This design was run with a modified .lib file in place of the original IHP SG13G2 PDK's. Gate delays, capacitances and power were changed (see the excerpt below), so these are not the results of the original IHP SG13G2. The PDK's .lef, .gds and wire RC files are unchanged.

$ cat config.mk
export PLATFORM = ihp-sg13g2
export DESIGN_NAME = transmisor_spi
export DESIGN_NICKNAME = d
export VERILOG_FILES = /design/src/rtl/spi_pkg.sv /design/src/rtl/spi_sck_gen.sv /design/src/rtl/transmisor_spi.sv
export SDC_FILE = /design/constraint.sdc
export NUM_CORES = 1
export LEC_CHECK = 0
export ABC_AREA = 0
export BUFFER_PORTS_ARGS = -buffer_cell sg13g2_buf_1
export CAP_MARGIN = 0
export CORE_MARGIN = 30
export CORE_UTILIZATION = 45
export CTS_CLUSTER_DIAMETER = 80
export DETAILED_ROUTE_END_ITERATION = 12
export GPL_TIMING_DRIVEN = 0
export HOLD_SLACK_MARGIN = 0.15
export LIB_FILES = /design/modified/sg13g2_stdcell_typ_1p20V_25C.lib
export PLACE_DENSITY = 0.67
export SLEW_MARGIN = 25
export SYNTH_ARGS = -nofsm -noshare
export SYNTH_HDL_FRONTEND = slang
export SYNTH_SLANG_ARGS = --single-unit
$ cat constraint.sdc
create_clock -name CLK -period 0.97 [get_ports CLK]
set_input_delay 0.097 -clock CLK [delete_from_list [all_inputs] [get_ports CLK]]
set_output_delay 0.097 -clock CLK [all_outputs]
set_load 0.01 [all_outputs]
$ cat src/rtl/spi_pkg.sv
// Shared types and constants for the SPI master: FSM state encoding,
// {CKP,CPH} mode constants and the default word width.
package spi_pkg;

  localparam int SPI_DATA_W = 16;

  typedef enum logic [1:0] {
    ST_IDLE  = 2'b00,
    ST_SETUP = 2'b01,
    ST_SHIFT = 2'b10,
    ST_HOLD  = 2'b11
  } state_t;

  localparam logic [1:0] MODO0 = 2'b00;
  localparam logic [1:0] MODO1 = 2'b01;
  localparam logic [1:0] MODO2 = 2'b10;
  localparam logic [1:0] MODO3 = 2'b11;

  // Clock phase of a {CKP,CPH} mode: 1 means MOSI launches on the leading
  // edge and MISO is captured on the trailing edge.
  function automatic logic mode_cph(input logic [1:0] mode);
    logic r_cph;
    case (mode)
      MODO0, MODO2: r_cph = 1'b0;
      MODO1, MODO3: r_cph = 1'b1;
      default:      r_cph = 1'b0;
    endcase
    return r_cph;
  endfunction

endpackage

$ cat src/rtl/spi_sck_gen.sv
// SCK generator: DIV-cycle half-period divider that toggles SCK at the end
// of each half-period while enabled, and reports which edge that was.
module spi_sck_gen #(
  parameter int DIV = 2
) (
  input  logic i_clk,
  input  logic i_rst_n,
  input  logic i_en,
  input  logic i_idle_lvl,
  output logic o_sck,
  output logic o_lead_stb,
  output logic o_trail_stb,
  output logic o_half_done
);

  localparam int CW = (DIV > 1) ? $clog2(DIV) : 1;
  localparam logic [CW-1:0] HALF_LAST = CW'(DIV - 1);

  logic [CW-1:0] r_cnt;
  logic          r_sck;
  logic          r_trail;   // next edge produced is a trailing edge

  assign o_half_done = i_en && (r_cnt == HALF_LAST);
  assign o_lead_stb  = o_half_done && !r_trail;
  assign o_trail_stb = o_half_done && r_trail;
  assign o_sck       = r_sck;

  // Divider counter and SCK toggle; SCK parks at the idle level when disabled.
  always_ff @(posedge i_clk or negedge i_rst_n) begin
    if (!i_rst_n) begin
      r_cnt   <= '0;
      r_sck   <= 1'b0;
      r_trail <= 1'b0;
    end else if (!i_en) begin
      r_cnt   <= '0;
      r_sck   <= i_idle_lvl;
      r_trail <= 1'b0;
    end else if (o_half_done) begin
      r_cnt   <= '0;
      r_sck   <= ~r_sck;
      r_trail <= ~r_trail;
    end else begin
      r_cnt   <= r_cnt + 1'b1;
    end
  end

endmodule

$ cat src/rtl/transmisor_spi.sv
// Full-duplex SPI master: shifts one DATA_W word out on MOSI (MSB first)
// while capturing DATA_W bits from MISO, in any of the four CKP/CPH modes.
module transmisor_spi
  import spi_pkg::*;
#(
  parameter int DATA_W = SPI_DATA_W,
  parameter int DIV    = 2
) (
  input  logic              CLK,
  input  logic              RESET,
  input  logic              START,
  input  logic              CKP,
  input  logic              CPH,
  input  logic [DATA_W-1:0] DATA_IN,
  input  logic              MISO,
  output logic              SCK,
  output logic              SS,
  output logic              MOSI,
  output logic              trans,
  output logic              BUSY,
  output logic              DONE,
  output logic [DATA_W-1:0] DATA_OUT
);

  localparam int CW = (DIV > 1) ? $clog2(DIV) : 1;
  localparam int BW = (DATA_W > 1) ? $clog2(DATA_W) : 1;
  localparam logic [CW-1:0] PH_LAST  = CW'(DIV - 1);
  localparam logic [BW-1:0] BIT_LAST = BW'(DATA_W - 1);

  state_t            r_state, w_next;
  logic [CW-1:0]     r_cnt;
  logic [BW-1:0]     r_bit;
  logic [DATA_W-1:0] r_tx, r_rx, r_dout;
  logic [1:0]        r_mode;
  logic              r_mosi, r_ss, r_trans, r_busy, r_done;

  logic w_sck, w_lead_stb, w_trail_stb, w_half_done;
  logic w_cnt_last, w_last_bit, w_accept, w_finish, w_cph, w_idle_lvl;

  assign w_cnt_last = (r_cnt == PH_LAST);
  assign w_last_bit = (r_bit == BIT_LAST);
  assign w_accept   = (r_state == ST_IDLE) && START;
  assign w_finish   = (r_state == ST_HOLD) && w_cnt_last;
  assign w_cph      = mode_cph(r_mode);
  // SCK follows the live CKP input only while idle; afterwards the latched one.
  assign w_idle_lvl = (r_state == ST_IDLE) ? CKP : r_mode[1];

  spi_sck_gen #(.DIV(DIV)) u_sck_gen (
    .i_clk       (CLK),
    .i_rst_n     (RESET),
    .i_en        (r_state == ST_SHIFT),
    .i_idle_lvl  (w_idle_lvl),
    .o_sck       (w_sck),
    .o_lead_stb  (w_lead_stb),
    .o_trail_stb (w_trail_stb),
    .o_half_done (w_half_done)
  );

  // State register.
  always_ff @(posedge CLK or negedge RESET) begin
    if (!RESET) r_state <= ST_IDLE;
    else        r_state <= w_next;
  end

  // Next-state logic: SETUP and HOLD last DIV cycles, SHIFT ends on the last trailing edge.
  always_comb begin
    w_next = r_state;
    case (r_state)
      ST_IDLE:  if (START) w_next = ST_SETUP;
      ST_SETUP: if (w_cnt_last) w_next = ST_SHIFT;
      ST_SHIFT: if (w_trail_stb && w_last_bit) w_next = ST_HOLD;
      ST_HOLD:  if (w_cnt_last) w_next = ST_IDLE;
      default:  w_next = ST_IDLE;
    endcase
  end

  // Registered handshake/pin controls and the SETUP/HOLD phase counter.
  always_ff @(posedge CLK or negedge RESET) begin
    if (!RESET) begin
      r_ss    <= 1'b1;
      r_trans <= 1'b0;
      r_busy  <= 1'b0;
      r_done  <= 1'b0;
      r_cnt   <= '0;
    end else begin
      r_ss    <= (w_next == ST_IDLE);
      r_trans <= (w_next != ST_IDLE);
      r_busy  <= (w_next != ST_IDLE);
      r_done  <= w_finish;
      if (((r_state == ST_SETUP) || (r_state == ST_HOLD)) && !w_cnt_last)
        r_cnt <= r_cnt + 1'b1;
      else
        r_cnt <= '0;
    end
  end

  // Shift registers, MOSI, bit counter and received-word register.
  always_ff @(posedge CLK or negedge RESET) begin
    if (!RESET) begin
      r_tx   <= '0;
      r_rx   <= '0;
      r_dout <= '0;
      r_mode <= MODO0;
      r_bit  <= '0;
      r_mosi <= 1'b0;
    end else if (w_accept) begin
      r_tx   <= DATA_IN;
      r_rx   <= '0;
      r_mode <= {CKP, CPH};
      r_bit  <= '0;
      r_mosi <= CPH ? 1'b0 : DATA_IN[DATA_W-1];
    end else if (w_half_done) begin
      if (w_lead_stb) begin
        if (w_cph) begin
          r_mosi <= r_tx[DATA_W-1];
          r_tx   <= {r_tx[DATA_W-2:0], 1'b0};
        end else begin
          r_rx   <= {r_rx[DATA_W-2:0], MISO};
        end
      end else begin
        r_bit <= w_last_bit ? '0 : r_bit + 1'b1;
        if (w_cph) begin
          r_rx <= {r_rx[DATA_W-2:0], MISO};
        end else if (!w_last_bit) begin
          r_mosi <= r_tx[DATA_W-2];
          r_tx   <= {r_tx[DATA_W-2:0], 1'b0};
        end
      end
    end else if (w_finish) begin
      r_dout <= r_rx;
      r_mosi <= 1'b0;
    end else if (r_state == ST_IDLE) begin
      r_mosi <= 1'b0;
    end
  end

  assign SCK      = w_sck;
  assign SS       = r_ss;
  assign MOSI     = r_mosi;
  assign trans    = r_trans;
  assign BUSY     = r_busy;
  assign DONE     = r_done;
  assign DATA_OUT = r_dout;

endmodule

$ cat ihp-sg13g2_excerpts/config.mk
# From ihp-sg13g2/config.mk (excerpt)
# The design's config.mk overrides what is set with ?=.
export DONT_USE_CELLS += \
sg13g2_lgcp_1 \
sg13g2_sighold \
sg13g2_slgcp_1 \
sg13g2_dfrbp_2
export IO_PLACER_V ?= Metal2
export IO_PLACER_H ?= Metal3
export MIN_ROUTING_LAYER    ?= Metal2
export MAX_ROUTING_LAYER    ?= Metal5
$ cat ihp-sg13g2_excerpts/tech.lef
# From ihp-sg13g2/lef/sg13g2_tech.lef (excerpt)
LAYER Metal2
  TYPE ROUTING ;
  DIRECTION VERTICAL ;
  PITCH 0.48 ;
  WIDTH 0.20 ;
END Metal2
LAYER Metal3
  TYPE ROUTING ;
  DIRECTION HORIZONTAL ;
  PITCH 0.42 ;
  WIDTH 0.20 ;
END Metal3
LAYER Metal4
  TYPE ROUTING ;
  DIRECTION VERTICAL ;
  PITCH 0.48 ;
  WIDTH 0.20 ;
END Metal4
LAYER Metal5
  TYPE ROUTING ;
  DIRECTION HORIZONTAL ;
  PITCH 0.42 ;
  WIDTH 0.20 ;
END Metal5
# From ihp-sg13g2/lef/sg13g2_stdcell.lef (excerpt)
SITE CoreSite
  CLASS CORE ;
  SIZE 0.48 BY 3.78 ;
END CoreSite
$ cat ihp-sg13g2_excerpts/setRC.tcl
# From ihp-sg13g2/setRC.tcl (excerpt)
# kohm/um and pF/um, for estimates until the routed wires are extracted.
set_layer_rc -layer Metal2 -resistance 2.53519E-03 -capacitance 1.69121E-04
set_layer_rc -layer Metal3 -resistance 1.54329E-03 -capacitance 1.82832E-04
set_layer_rc -layer Metal4 -resistance 6.31424E-04 -capacitance 1.66454E-04
set_layer_rc -layer Metal5 -resistance 6.84051E-04 -capacitance 8.57431E-05
set_wire_rc -signal -resistance 2.07259E-03 -capacitance 1.73072E-04
set_wire_rc -clock -resistance 2.48603E-03 -capacitance 1.44812E-04
$ cat ihp-sg13g2_excerpts/modified/cells.lib
/* modified .lib: these are not the original PDK's values */
/* Excerpt of the modified library that the flow read. Cells: for some kinds of gate, the type with
   the most instances after synthesis (run 1). Some cells of the worst setup path after synthesis
   (run 1) are included. Delay tables are given for some arcs of that path, cut to the rows and
   columns near its slews and loads. Of an arc's conditions, only those that set its delay on the
   path are kept. The other tables are samples, cut to their first index points. Everything else is
   left out. */
/* /design/modified/sg13g2_stdcell_typ_1p20V_25C.lib (modified) */
library (sg13g2_stdcell_typ_1p20V_25C) {
  delay_model : table_lookup;
  capacitive_load_unit (1,pf);
  leakage_power_unit : "1pW";
  time_unit : "1ns";
  voltage_unit : "1V";
  nom_voltage : 1.2;
  power_lut_template (POWER_7x7ds1) {
    variable_1 : input_transition_time;
    variable_2 : total_output_net_capacitance;
  }
  lu_table_template (TIMING_DELAY_7x7ds1) {
    variable_1 : input_net_transition;
    variable_2 : total_output_net_capacitance;
  }
  power_lut_template (passive_POWER_7x1ds1) {
    variable_1 : input_transition_time;
  }
  cell (sg13g2_a21oi_1) {
    area : 9.072;
    cell_leakage_power : 137.372;
    pin (Y) {
      direction : "output";
      function : "!((A1*A2)+B1)";
    }
    pin (A1) {
      direction : "input";
      capacitance : 0.0029235;
    }
    pin (A2) {
      direction : "input";
      capacitance : 0.00295801;
    }
    pin (B1) {
      direction : "input";
      capacitance : 0.00279194;
    }
  }
  cell (sg13g2_a21oi_2) {
    area : 14.5152;
    pin (Y) {
      direction : "output";
      function : "!((A1*A2)+B1)";
      timing () {
        related_pin : "A2";
        timing_sense : negative_unate;
        timing_type : combinational;
        cell_rise (TIMING_DELAY_7x7ds1) {
          index_1 ("0.0186, 0.0966");
          index_2 ("0.001, 0.0468");
          values ( \
            "0.0326371, 0.118863", \
            "0.0502711, 0.140068" \
          );
        }
      }
    }
    pin (A1) {
      direction : "input";
      capacitance : 0.00563865;
    }
    pin (A2) {
      direction : "input";
      capacitance : 0.00589787;
    }
    pin (B1) {
      direction : "input";
      capacitance : 0.00547091;
    }
  }
  cell (sg13g2_and2_1) {
    area : 9.072;
    cell_leakage_power : 92.1987;
    pin (X) {
      direction : "output";
      function : "(A*B)";
      timing () {
        related_pin : "A";
        timing_sense : positive_unate;
        timing_type : combinational;
        cell_rise (TIMING_DELAY_7x7ds1) {
          index_1 ("0.0186, 0.0966, 0.174");
          index_2 ("0.001, 0.0234, 0.039");
          values ( \
            "0.0590048, 0.120223, 0.159119", \
            "0.0876536, 0.149738, 0.188566", \
            "0.106454, 0.169274, 0.208303" \
          );
        }
      }
    }
    pin (A) {
      direction : "input";
      capacitance : 0.00233916;
    }
    pin (B) {
      direction : "input";
      capacitance : 0.00233323;
    }
  }
  cell (sg13g2_buf_1) {
    area : 7.2576;
    cell_leakage_power : 89.3568;
    pin (X) {
      direction : "output";
      function : "A";
    }
    pin (A) {
      direction : "input";
      capacitance : 0.00212759;
    }
  }
  cell (sg13g2_buf_16) {
    area : 45.36;
    pin (X) {
      direction : "output";
      function : "A";
      timing () {
        related_pin : "A";
        timing_sense : positive_unate;
        timing_type : combinational;
        cell_rise (TIMING_DELAY_7x7ds1) {
          index_1 ("0.0186, 0.0966");
          index_2 ("0.001, 0.3744, 0.624");
          values ( \
            "0.0352608, 0.0818635, 0.109622", \
            "0.0589743, 0.106329, 0.134029" \
          );
        }
      }
    }
    pin (A) {
      direction : "input";
      capacitance : 0.0160269;
    }
  }
  cell (sg13g2_buf_8) {
    area : 23.5872;
    pin (X) {
      direction : "output";
      function : "A";
      timing () {
        related_pin : "A";
        timing_sense : positive_unate;
        timing_type : combinational;
        cell_rise (TIMING_DELAY_7x7ds1) {
          index_1 ("0.0186, 0.0966");
          index_2 ("0.001, 0.1872");
          values ( \
            "0.0351984, 0.0810879", \
            "0.0590175, 0.105648" \
          );
        }
      }
    }
    pin (A) {
      direction : "input";
      capacitance : 0.00805183;
    }
  }
  cell (sg13g2_dfrbpq_1) {
    area : 48.9888;
    cell_leakage_power : 423.728;
    pin (Q) {
      direction : "output";
      function : "IQ";
      timing () {
        related_pin : "CLK";
        timing_sense : non_unate;
        timing_type : rising_edge;
        cell_rise (TIMING_DELAY_7x7ds1) {
          index_1 ("0.0186, 0.0966");
          index_2 ("0.0234, 0.039, 0.0648");
          values ( \
            "0.208263, 0.24898, 0.316537", \
            "0.24412, 0.284946, 0.352167" \
          );
        }
      }
    }
    pin (CLK) {
      direction : "input";
      capacitance : 0.00285277;
      internal_power () {
        rise_power (passive_POWER_7x1ds1) {
          index_1 ("0.0186, 0.0966, 0.174");
          values ( \
            "0.0123724, 0.0119398, 0.0119693" \
          );
        }
      }
    }
    pin (D) {
      direction : "input";
      capacitance : 0.00146221;
    }
    pin (RESET_B) {
      direction : "input";
      capacitance : 0.00523926;
    }
    ff (IQ,IQN) {
      clear : "RESET_B'";
      clocked_on : "CLK";
      next_state : "D";
    }
  }
  cell (sg13g2_inv_1) {
    area : 5.4432;
    cell_leakage_power : 46.6224;
    pin (Y) {
      direction : "output";
      function : "!(A)";
      timing () {
        related_pin : "A";
        timing_sense : negative_unate;
        timing_type : combinational;
        cell_rise (TIMING_DELAY_7x7ds1) {
          index_1 ("0.0186, 0.0966");
          index_2 ("0.001, 0.0234");
          values ( \
            "0.0125445, 0.0517871", \
            "0.0242984, 0.0777012" \
          );
        }
      }
      internal_power () {
        related_pin : "A";
        rise_power (POWER_7x7ds1) {
          index_1 ("0.0186, 0.0966, 0.174");
          index_2 ("0.001, 0.0234");
          values ( \
            "0.00118433, 0.00152297", \
            "0.00118398, 0.00133446", \
            "0.00132709, 0.00129102" \
          );
        }
      }
    }
    pin (A) {
      direction : "input";
      capacitance : 0.00249468;
    }
  }
  cell (sg13g2_mux2_1) {
    area : 18.144;
    cell_leakage_power : 209.388;
    pin (X) {
      direction : "output";
      function : "(!S*A0)+(S*A1)";
      timing () {
        related_pin : "S";
        timing_sense : negative_unate;
        timing_type : combinational;
        when : "(A0 * !A1)";
        cell_fall (TIMING_DELAY_7x7ds1) {
          index_1 ("0.0186, 0.0966");
          index_2 ("0.001, 0.0234");
          values ( \
            "0.101183, 0.149419", \
            "0.125554, 0.173738" \
          );
        }
      }
      internal_power () {
        related_pin : "S";
        rise_power (POWER_7x7ds1) {
          index_1 ("0.0186, 0.0966, 0.174");
          index_2 ("0.001, 0.0234, 0.039");
          values ( \
            "0.0112552, 0.0117271, 0.0117612", \
            "0.0111419, 0.0115899, 0.0116624", \
            "0.0111032, 0.0114635, 0.0115398" \
          );
        }
      }
    }
    pin (A0) {
      direction : "input";
      capacitance : 0.00339227;
    }
    pin (A1) {
      direction : "input";
      capacitance : 0.00351922;
    }
    pin (S) {
      direction : "input";
      capacitance : 0.00616138;
    }
  }
  cell (sg13g2_nand2_1) {
    area : 7.2576;
    cell_leakage_power : 58.4968;
    pin (Y) {
      direction : "output";
      function : "!(A*B)";
    }
    pin (A) {
      direction : "input";
      capacitance : 0.00277049;
    }
    pin (B) {
      direction : "input";
      capacitance : 0.002859;
    }
  }
  cell (sg13g2_nand3_1) {
    area : 9.072;
    pin (Y) {
      direction : "output";
      function : "!(A*B*C)";
      timing () {
        related_pin : "C";
        timing_sense : negative_unate;
        timing_type : combinational;
        cell_fall (TIMING_DELAY_7x7ds1) {
          index_1 ("0.0966, 0.174");
          index_2 ("0.001, 0.0234");
          values ( \
            "0.0513936, 0.138733", \
            "0.0619312, 0.155113" \
          );
        }
      }
    }
    pin (A) {
      direction : "input";
      capacitance : 0.00276458;
    }
    pin (B) {
      direction : "input";
      capacitance : 0.00288911;
    }
    pin (C) {
      direction : "input";
      capacitance : 0.00286;
    }
  }
  cell (sg13g2_nor3_1) {
    area : 9.072;
    cell_leakage_power : 75.1164;
    pin (Y) {
      direction : "output";
      function : "!(A+B+C)";
      timing () {
        related_pin : "A";
        timing_sense : negative_unate;
        timing_type : combinational;
        cell_rise (TIMING_DELAY_7x7ds1) {
          index_1 ("0.0186, 0.0966, 0.174");
          index_2 ("0.001, 0.0234");
          values ( \
            "0.048363, 0.173629", \
            "0.0644742, 0.19088", \
            "0.0742587, 0.20455" \
          );
        }
      }
    }
    pin (A) {
      direction : "input";
      capacitance : 0.00352285;
    }
    pin (B) {
      direction : "input";
      capacitance : 0.00353604;
    }
    pin (C) {
      direction : "input";
      capacitance : 0.00339155;
    }
  }
  cell (sg13g2_o21ai_1) {
    area : 9.072;
    cell_leakage_power : 94.98;
    pin (Y) {
      direction : "output";
      function : "!((A1+A2)*B1)";
      timing () {
        related_pin : "A1";
        timing_sense : negative_unate;
        timing_type : combinational;
        cell_rise (TIMING_DELAY_7x7ds1) {
          index_1 ("0.0186, 0.0966");
          index_2 ("0.001, 0.0234, 0.039");
          values ( \
            "0.0541416, 0.181138, 0.268097", \
            "0.0772321, 0.207386, 0.294574" \
          );
        }
      }
    }
    pin (A1) {
      direction : "input";
      capacitance : 0.0030344;
    }
    pin (A2) {
      direction : "input";
      capacitance : 0.00300654;
    }
    pin (B1) {
      direction : "input";
      capacitance : 0.00288867;
    }
  }
  cell (sg13g2_or2_1) {
    area : 9.072;
    cell_leakage_power : 117.193;
    pin (X) {
      direction : "output";
      function : "(A+B)";
      timing () {
        related_pin : "A";
        timing_sense : positive_unate;
        timing_type : combinational;
        cell_rise (TIMING_DELAY_7x7ds1) {
          index_1 ("0.0186, 0.0966");
          index_2 ("0.001, 0.0234, 0.039");
          values ( \
            "0.0535484, 0.116224, 0.157485", \
            "0.0888539, 0.152027, 0.193338" \
          );
        }
      }
    }
    pin (A) {
      direction : "input";
      capacitance : 0.00283906;
    }
    pin (B) {
      direction : "input";
      capacitance : 0.00264169;
    }
  }
  cell (sg13g2_xnor2_1) {
    area : 14.5152;
    cell_leakage_power : 171.395;
    pin (Y) {
      direction : "output";
      function : "!(A^B)";
      timing () {
        related_pin : "A";
        timing_sense : non_unate;
        timing_type : combinational;
        cell_rise (TIMING_DELAY_7x7ds1) {
          index_1 ("0.0966, 0.174");
          index_2 ("0.001, 0.0234, 0.039");
          values ( \
            "0.0589952, 0.15738, 0.222393", \
            "0.071314, 0.177384, 0.242959" \
          );
        }
      }
    }
    pin (A) {
      direction : "input";
      capacitance : 0.00505961;
    }
    pin (B) {
      direction : "input";
      capacitance : 0.00457948;
    }
  }
}
Results with the modified .lib:
; ---- Cells and area after synthesis (run 1), for the excerpt's cell types
[synth_cells_by_type]
columns = lib_cell, n, area_um2
row1 = dfrbpq_1, 64, 3135.3
row2 = mux2_1, 36, 653.2
row3 = inv_1, 35, 190.5
row4 = o21ai_1, 21, 190.5
row5 = and2_1, 18, 163.3
row6 = nor3_1, 17, 154.2
row7 = a21oi_1, 16, 145.2
row8 = buf_1, 14, 101.6
row9 = xnor2_1, 8, 116.1
row10 = nand2_1, 7, 50.8
row11 = buf_8, 2, 47.2
row12 = nand3_1, 2, 18.1
row13 = or2_1, 2, 18.1
row14 = buf_16, 1, 45.4
row15 = a21oi_2, 1, 14.5
row16 = types not in the excerpt (10), 41, 400.4
row17 = total, 285, 5444.4

; ---- Cell delays on the worst setup path before layout (run 1)
; Ideal clock, no wire load.
[synth_path_start]
path_type = register -> register
launch_clk_at_ns = 0.0000
[synth_path_arcs]
columns = lib_cell, pins, edge_in_out, input_transition_ns, output_load_pF, arc_delay_ns, out_arrival_ns
row1 = dfrbpq_1, CLK to Q, rise to rise, 0.0000, 0.0249, 0.2037, 0.2037
row2 = xnor2_1, A to Y, rise to rise, 0.1027, 0.0252, 0.1666, 0.3704
row3 = nand3_1, C to Y, rise to fall, 0.1698, 0.0058, 0.0813, 0.4517
row4 = a21oi_2, A2 to Y, fall to rise, 0.0516, 0.0082, 0.0539, 0.5055
row5 = buf_8, A to X, rise to rise, 0.0401, 0.0536, 0.0548, 0.5603
row6 = buf_16, A to X, rise to rise, 0.0256, 0.0622, 0.0450, 0.6054
row7 = mux2_1, S to X, rise to fall, 0.0186, 0.0015, 0.1022, 0.7076
[synth_path_end]
arrival_time_ns = 0.7076
required_time_ns = 0.8584
setup_slack_ns = 0.1508

Results with the modified .lib:
==> impl_results.md, run 1 <==
* Seq/Total Area, Yosys at a little under three fifths
* Die footprint at 0.0289 mm²
* Critical path fanouts, max at 8
* Commonest non-fill, non-tap cells in the layout: buf_1, dfrbpq_1, mux2_1, inv_1, o21ai_1
* Leakage at 259 nW
* Maximum VDD drop at 13.8 mV
* R2R cell count at 10
* Syn Nets at 307
* CTS root buffer: buf_4
* Mapped Area at 0.00545 mm²
* Finish-stage setup viols at 0
* Synth-to-Final Area Change at 23.5%
* Routed Antenna Nets at 0
* TritonRoute pass-1 iters at 4
* Initial Util at 45.4%
* Relative max-transition margin at 93.2%
* Post-DP Area at 0.00596 mm²
* Finished Cell Area at 0.00672 mm²
* GRT Resource Usage Total at between 4 and 5%
* Vias at approximately 2300
* Hold WC Path Type: in -> reg
* Setup crit start: r_state[1]
* IO Port Bufs at between 40 and 50
* Synthesized area per cell at 19.1 µm²
* CP required at 1050 ps
* Kind of critical path: reg -> reg
* Nets at between 400 and 500
* Status: finished, violations left
* Via density per instance at 5.77
* Vias in the first global route at 2455
* Yosys reg bits at 64
* Startpoint type of the worst setup path: flip-flop
* Main flop type after synthesis: dfrbpq_1
* Top-area cell type share of the netlist area at a little under three fifths
* Routability Congestion at about 0.49
* R2R Path End: r_tx[9]
* Post-synth cell types at 25
* Worst setup EP type: flip-flop
* WL per Instance at 24.9 µm
* Die height at approximately 170 µm
* CTS tree: done
* Fin crit share at between 90% and 100%
* Final hold vios at 0
* Num rows at 29
* Final Skew at 2.85 ps
* Non-filler cells, final at 395
* R2R Setup Slk at 60 ps
* Critical Path AT at 990 ps
* Post-route minimum period at 906 ps
* 1st-iter DRT viols at 112
* Failing checks: max-fanout violations
* I/O pin count at 44
* Drt drc at 0
* DP HPWL at 7340 µm
* Clk slew on worst S/H paths at 20 ps
* R2R Path Start: r_state[1]
* Diode count at 0
* Commonest non-fill, non-tap cell in the layout: buf_1
* Placed insts at 356
* Worst-case clock buffer depth at 2
* Fmax at 1100 MHz
* Ys Warns at 1
* Largest net degree at the start of global routing at 17
* Clock Sinks at 64
* MaxCap Viol Count at 0
* Post-synthesis cell count at 285
* Worst-Margin Slew at between 150 and 200 ps
* Fraction of layout instances using a drive strength above 1 at 10.1%
* Width of the die at around 170 µm
* Clk Latency, worst-skew pair at 190 ps
* Power per Cell Area at 1490 mW/mm²
* Top cells by area, synth: dfrbpq_1, mux2_1, inv_1, o21ai_1, and2_1
* Grt total ovfl at 0
* Worst setup endpoint: r_tx[9]
* Max-fanout violation count at 1
* Max-slew violation count at 0
* Initial antenna violation count at 0
* Final WL at 9840 µm
* Well-Tap Cells at 0
* H-tree depth at 4
* TritonCTS buffer count at 17
* First-pass GRT wire length at 15600 µm
* RSZ-0062 raised after global routing: yes
* Post-synth top area cell: dfrbpq_1
* Core area at 0.0120 mm²
-- metrics by stage --
stage	hold slack, ps	setup slack [ps]	setup TNS, ps	power [mW]	util (%)
after floorplan	171	151	0	7.55	-
after global placement	209	-358	-21700	8.09	48.0
after detailed placement	210	-181	-2100	8.26	49.7
after CTS	170	5.20	0	10.0	55.7
after global routing	178	-2.00	-2.63	10.5	56.0
final	173	63.9	0	9.99	56.0
-- timing repair --
action	4_1_cts	5_1_grt
gates cloned	0	0
setup endpoints to repair	32	35
hold buffers	19	0
hold endpoints to repair	21	0
setup buffers	2	1
pin swaps	1	2
gates resized for setup	3	12
-- synth_stat cells (2+ instances only) --
| cell type | count |
|---|---|
| dfrbpq_1 | 64 |
| mux2_1 | 36 |
| inv_1 | 35 |
| o21ai_1 | 21 |
| and2_1 | 18 |
| nor3_1 | 17 |
| a21oi_1 | 16 |
| a22oi_1 | 15 |
| buf_1 | 14 |
| nor2_1 | 9 |
| xnor2_1 | 8 |
| nand2_1 | 7 |
| nand2b_1 | 5 |
| buf_2 | 4 |
| buf_8 | 2 |
| nand3_1 | 2 |
| nand3b_1 | 2 |
| nor2b_1 | 2 |
| or2_1 | 2 |
-- area by class of cell --
cell class / count / area, µm²
Buffer: 21 / 230
Clock buffer: 17 / 392
Fill cell: 634 / 5270
Inverter: 35 / 191
Multi-Input combinational cell: 165 / 1900
Sequential cell: 64 / 3140
Timing Repair Buffer: 93 / 869
-- power breakdown --
group / total, mW / internal [mW] / switching [mW]
clock: 1.69 / 0.983 / 0.703
combinational: 2.43 / 1.27 / 1.16
sequential: 5.87 / 5.52 / 0.354
-- how the worst min path moves through the flow --
stage | startpoint | to | slack (ps) | depth (start not counted)
after floorplan | DATA_IN[0] | r_tx[0] | 170 | 2
after global placement | DATA_IN[11] | r_tx[11] | 210 | 3
after detailed placement | DATA_IN[7] | r_tx[7] | 210 | 3
after CTS | START | r_rx[3] | 170 | 4
after global routing | START | r_rx[3] | 180 | 4
final | START | r_rx[3] | 170 | 4
-- critical path, cell delays in order (launching register included) --
cell      delay, ps
dfrbpq_1        150
buf_2            50
buf_2            70
nand3b_1         60
buf_1            60
or2_1           100
buf_2            70
buf_8            50
buf_2            70
o21ai_1          80
a22oi_1          50
-- cells by family after synthesis --
logic type / after synthesis / synth area share, %
AND/OR/NAND/NOR: 67 / 10.9
buffers and inverters: 56 / 7.73
XOR/XNOR: 8 / 2.13
AO/OA/AOI/OAI: 54 / 9.69
multiplexers: 36 / 12.0
flip-flops: 64 / 57.6
-- registers in the layout, summed over array words and instances, names as in the netlist --
register / flops
BUSY: 1
DATA_OUT: 16
DONE: 1
MOSI: 1
SS: 1
r_bit: 4
r_cnt: 1
r_mode: 2
r_rx: 16
r_state: 2
r_tx: 16
u_sck_gen.o_sck: 1
u_sck_gen.r_cnt: 1
u_sck_gen.r_trail: 1
-- routing by layer --
metal | vias up | global-route usage, % | routed length, µm
Metal2 | 1013 | 12.1 | 5400
Metal4 | 0 | 0 | 163
Metal3 | 39 | 7.53 | 4270
Metal1 | 1227 | - | -
Metal5 | - | 0 | 0
(Power assumes the default switching activity.)
==> inputs of run 2 (changes only) <==
- BUFFER_PORTS_ARGS: -buffer_cell sg13g2_buf_1 -> unset
- DONT_BUFFER_PORTS: unset -> 1
- PLACE_DENSITY: 0.67 -> unset
Results with the modified .lib:
==> impl_results.md, run 2 (synthesized netlist as in run 1, its figures left out) <==
* Worst path slowest cell: dfrbpq_1
* Critical path fanouts, max at 8
* Max incr delay on CP at 200 ps
* TritonCTS buffer count at 17
* Hold WC Path Type: in -> reg
* Power per Cell Area at 1540 mW/mm²
* Startpoint type of the worst setup path: flip-flop
* Failing checks: max-fanout violations
* Fraction of layout instances using a drive strength above 1 at 11.7%
* CP required at 1040 ps
* Final hold vios at 0
* DP HPWL at between 6000 and 7000 µm
* MaxCap Viol Count at 0
* Finish-stage setup viols at 0
* Final WL at 9090 µm
* Min-Delay Endpoint: r_tx[12]
* First-pass GRT wire length at ~14000 µm
* Most common cell on crit path: buf_1
* FF/Latch Area at 0.00314 mm²
* RSZ-0062 raised after global routing: no
* Core area at 0.0120 mm²
* Metal2 wire length at about 4800 µm
* Synth-to-Final Area Change at 17.9%
* H-tree depth at 4
* Critical Path AT at 980 ps
* Hold Startpoint: DATA_IN[12]
* Commonest non-fill, non-tap cells in the layout: dfrbpq_1, mux2_1, inv_1, buf_1, dlygate4sd3_1
* Min setup slack post-route at 69.6 ps
* Leakage at roughly 280 nW
* R2R Setup Slk at slightly below 70 ps
* Commonest non-fill, non-tap cell in the layout: dfrbpq_1
* Relative max-transition margin at 94.3%
* R2R Path Start: r_bit[0]
* Status: finished, violations left
* Final Core Density at 53.5%
* R2R Path End: r_tx[8]
* R2R cell count at 7
* Routed wl Metal4 at 104 µm
* Final Skew at 3.28 ps
* Drt drc at 0
* Worst-Margin Slew at 143 ps
* WL Metal3 at between 4000 and 5000 µm
* Post-route minimum period at about 900 ps
* Num rows at 29
* Initial antenna violation count at 0
* Die height at ~170 µm
* Kind of critical path: reg -> reg
* Well-Tap Cells at 0
* Layout fillers at 619
* Diode count at 0
* Routability Congestion at about 0.5
* Vias at 2069
* Width of the die at 170 µm
* Fin crit share at just over 90%
* CTS root buffer: buf_4
* Sequence of cells on the critical path: nand4_1 > or2_1 > buf_1 > buf_1 > buf_1 > a21oi_1 > a22oi_1
* CTS tree: done
* Maximum VDD drop at approximately 12 mV
* Clk slew on worst S/H paths at ~20 ps
* I/O pin count at 44
* Area of the multi-input gates at ~0.0019 mm²
* Fmax at around 1100 MHz
* Largest net degree at the start of global routing at 65
* GRT Resource Usage Total at 4.49%
* Clk Latency, worst-skew pair at 190 ps
* IO Port Bufs at 0
* 1st-iter DRT viols at 112
* Routed Antenna Nets at 0
* Max-fanout violation count at 2
* Vias in the first global route at 2261
* Grt total ovfl at 0
* Max-slew violation count at 0
* WL per Instance at 26.5 µm
* Clock Sinks at 64
* Worst setup EP type: flip-flop
* Post-Place Worst Slack at -170 ps
* Nets at 367
* TritonRoute pass-1 iters at 4
* Die footprint at 0.0289 mm²
* Worst-case clock buffer depth at 2
* Initial Util at a little under half
* Hold Path Depth at 3
* Via density per instance at 6.03
-- run 2: cell types whose count changed in the layout (fill, tap and decap cells not counted), sizes merged --
cell         previous run  this run
buf                   112        57
dlygate4sd3            19        22
-- run 2: final cells by class --
type / instances / area share [%]
buffer: 21 / 3.70
clock buffer: 17 / 6.11
inverter: 35 / 2.97
multi-input combinational: 165 / 29.6
sequential: 64 / 48.9
timing repair buffer: 41 / 8.76
-- run 2: per-layer routing --
layer	vias up	GRT usage, %	part of all wire, %
Metal4	0	0	1.1
Metal1	1126	-	-
Metal3	20	7.37	46
Metal2	923	11.0	53
Metal5	-	0	0
-- run 2: worst max-delay path, delay by kind of cell, from the launching register on --
| family | cells | cell delay [ps] |
|---|---|---|
| AOI/OAI and AO/OA | 2 | 90 |
| DFF | 1 | 200 |
| buffers and inverters | 3 | 230 |
| and+or+nand+nor | 2 | 270 |
-- run 2: report_power, final --
group / switching [mW] / total, mW / internal (mW)
combinational: 1.02 / 2.24 / 1.21
clock: 0.709 / 1.69 / 0.983
sequential: 0.447 / 5.97 / 5.52
-- run 2: worst max path at each step --
| stage | from | to | slack, ps | cells past startpoint |
|---|---|---|---|---|
| final | r_bit[0] | r_tx[8] | 70 | 7 |
| after global routing | r_bit[2] | r_tx[8] | 7 | 7 |
| after CTS | r_state[0] | r_tx[8] | 20 | 10 |
| after detailed placement | u_sck_gen.r_trail | r_rx[11] | -170 | 7 |
| after global placement | u_sck_gen.r_trail | r_rx[10] | 20 | 6 |
| after floorplan | u_sck_gen.r_trail | r_rx[10] | 150 | 6 |
-- run 2: timing repair --
action | in CTS | in global routing
resized for setup | 5 | 11
hold endpoints to repair | 90 | 64
setup buffers | 2 | 0
setup endpoints to repair | 25 | 26
hold buffers | 21 | 2
pin swaps | 1 | 1
-- run 2: through the flow --
stage / cell area, µm² / hold slack (ps) / setup TNS [ps] / power, mW / std cells
6_report: 6420 / 216 / 0 / 9.89 / 343
5_1_grt: 6420 / 205 / 0 / 10.3 / 343
2_1_floorplan: 5450 / 171 / 0 / 7.55 / 285
3_3_place_gp: 5450 / 176 / 0 / 7.94 / 285
3_5_place_dp: 5560 / 177 / -2200 / 8.08 / 301
4_1_cts: 6320 / 44.0 / 0 / 9.90 / 341
==> inputs of run 3 (changes only) <==
- ABC_AREA: 0 -> 1
Results with the modified .lib:
==> impl_results.md, run 3 <==
* Status: finished, violations left
* Failing checks: max-fanout violations
* Synth-to-Final Area Change at 17.6%
* MaxCap Viol Count at 0
* Top cells by area, synth: dfrbpq_1, nand2_1, mux2_1, nand3_1, nor2_1
* Pwr Total at 5.73 mW
* Ys Warns at 1
* Worst hold slack at between 200 and 250 ps
* R2R Setup Slk at roughly 50 ps
* Min setup slack post-route at 49.8 ps
* Worst setup EP type: flip-flop
* Main flop type after synthesis: dfrbpq_1
* Clk slew on worst S/H paths at 20 ps
* Num rows at 28
* WL Metal3 at 4140 µm
* Metal2 wire length at 4860 µm
* Critical path fanouts, max at 8
* Diode count at 0
* Area of the multi-input gates at ~0.0018 mm²
* Nets at roughly 400
* Final Skew at 1.95 ps
* TritonCTS buffer count at 17
* Startpoint type of the worst setup path: flip-flop
* DP HPWL at 6610 µm
* I/O pin count at 44
* Fin crit share at a little over nine tenths
* Top-area cell type share of the netlist area at 59.4%
* WL per Instance at 24.4 µm
* Hold Startpoint: r_tx[10]
* Core area at 0.0114 mm²
* Routed wl Metal4 at ~63 µm
* Post-route minimum period at 920 ps
* Clk Latency, worst-skew pair at 190 ps
* Grt total ovfl at 0
* Power per Cell Area at 922 mW/mm²
* H-tree depth at 4
* CTS tree: done
* Drt drc at 0
* R2R Path End: r_tx[11]
* Width of the die at 168 µm
* Top post-synthesis cells by count: nand2_1, dfrbpq_1, inv_1, nor2_1, nand3_1
* 1st-iter DRT viols at 96
* Relative max-transition margin at 94.0%
* Post-synth top area cell: dfrbpq_1
* RSZ-0062 raised after global routing: yes
* Die footprint at 0.0283 mm²
* Die height at 168 µm
* CP required at 1050 ps
* Fmax at 1090 MHz
* Initial Util at 46.2%
* Hold WC Path Type: reg -> reg
* Via density per instance at slightly below 6
* TritonRoute pass-1 iters at 4
* Max-slew violation count at 0
* Finish-stage setup viols at 0
* Synthesized area per cell at 16.8 µm²
* Commonest non-fill, non-tap cell in the layout: nand2_1
* Most common cell on crit path: nand2_1
* FF/Latch Area at ~0.0031 mm²
* GRT Resource Usage Total at 4.67%
* Leakage at 253 nW
* Seq/Total Area, Yosys at 59.4%
* Max incr delay on CP at 200 ps
* Mapped Area at 0.00528 mm²
* Fraction of layout instances using a drive strength above 1 at 10.2%
* Largest net degree at the start of global routing at 65
* CTS root buffer: buf_4
* IO Port Bufs at 0
* Syn Nets at 336
* Maximum VDD drop at 22.3 mV
* Sequence of cells on the critical path: nand3_1 > nor2_2 > inv_1 > a21oi_2 > nand2_2 > buf_4 > buf_1 > nand2_1 > nand2_1
* Critical Path AT at 1000 ps
* Post-Place Worst Slack at 10.7 ps
* Worst-case clock buffer depth at 2
* R2R cell count at 9
* Clock Sinks at 64
* Min-Delay Endpoint: r_tx[10]
* Kind of critical path: reg -> reg
* Yosys reg bits at 64
* Routability Congestion at 0.509
* Commonest non-fill, non-tap cells in the layout: nand2_1, dfrbpq_1, inv_1, nor2_1
* Routed Antenna Nets at 0
* Well-Tap Cells at 0
* R2R Path Start: u_sck_gen.r_cnt
* Vias at about 2100
* Vias in the first global route at 2218
* Finished Cell Area at just over 0.006 mm²
* Post-synth cell types at 23
* Final WL at around 9000 µm
* Layout fillers at between 600 and 700
* Most common cell in the netlist: nand2_1
* Worst-Margin Slew at 151 ps
* Hold Path Depth at 2
* Post-synthesis cell count at 314
* Worst path slowest cell: dfrbpq_1
* Max-fanout violation count at 2
* Initial antenna violation count at 0
* Post-DP Area at around 0.0054 mm²
* Final hold vios at 0
* First-pass GRT wire length at 14600 µm
run 3: cell types whose count changed after synthesis, sizes merged, moves of 3 or more:
cell,delta
nand2,+77
nand3,+21
xnor2,-8
nor2,+17
a22oi,-14
nand2b,-4
nor3,-15
mux2,-19
o21ai,-3
buf,-6
a21oi,+3
and2,-18
run 3: cell type report:
type                            instances  area share [%]
Multi-Input combinational cell        200            29.2
Sequential cell                        64            50.5
Clock buffer                           17            6.31
Timing Repair Buffer                   40            8.53
Buffer                                 15            2.25
Inverter                               35            3.13
run 3: worst max-delay path by stage:
stage,startpoint,to,slack (ps),depth (start not counted)
3_5_place_dp,r_state[1],r_rx[9],10,8
6_report,u_sck_gen.r_cnt,r_tx[11],50,9
3_3_place_gp,r_state[1],r_tx[9],110,8
2_1_floorplan,r_state[1],r_rx[10],260,8
4_1_cts,r_state[0],DATA_OUT[12],5,6
5_1_grt,r_state[0],r_tx[12],-10,10
run 3: logic make-up after synthesis:
kind of cell | count (synthesis) | share of synthesized area (%)
and+or+nand+nor | 142 | 21.0
DFF | 64 | 59.4
buffers and inverters | 50 | 6.32
AOI/OAI and AO/OA | 41 | 7.45
muxes | 17 | 5.84
run 3: what timing repair did:
action,in CTS,in global routing
hold buffers,21,2
setup buffers,0,4
endpoints found under the hold margin,88,64
resized for setup,0,4
setup endpoints to repair,0,29
run 3: power breakdown:
| part | internal [mW] | switching, mW |
|---|---|---|
| combinational | 0.0547 | 0.0549 |
| sequential | 3.94 | 0.0130 |
| clock | 0.982 | 0.686 |
run 3: routing by layer:
| layer | global-route usage, % | share of wire [%] | up-vias |
|---|---|---|---|
| Metal4 | 0 | 0.70 | 0 |
| Metal2 | 11.7 | 54 | 949 |
| Metal5 | 0 | 0 | - |
| Metal3 | 7.49 | 46 | 19 |
| Metal1 | - | - | 1181 |
run 3: critical path: cells and delay by family, from the launching register on:
kind,cells,cell delay (ps)
simple gates,5,320
flops,1,200
compound gates,1,100
buf+inv,3,180
run 3: through the flow:
step	std cells	util, %	setup TNS (ps)
floorplan	314	-	0
global placement	314	46.2	0
detailed placement	327	47.0	0
CTS	365	53.5	0
global route	371	54.3	-20.2
finish	371	54.3	0
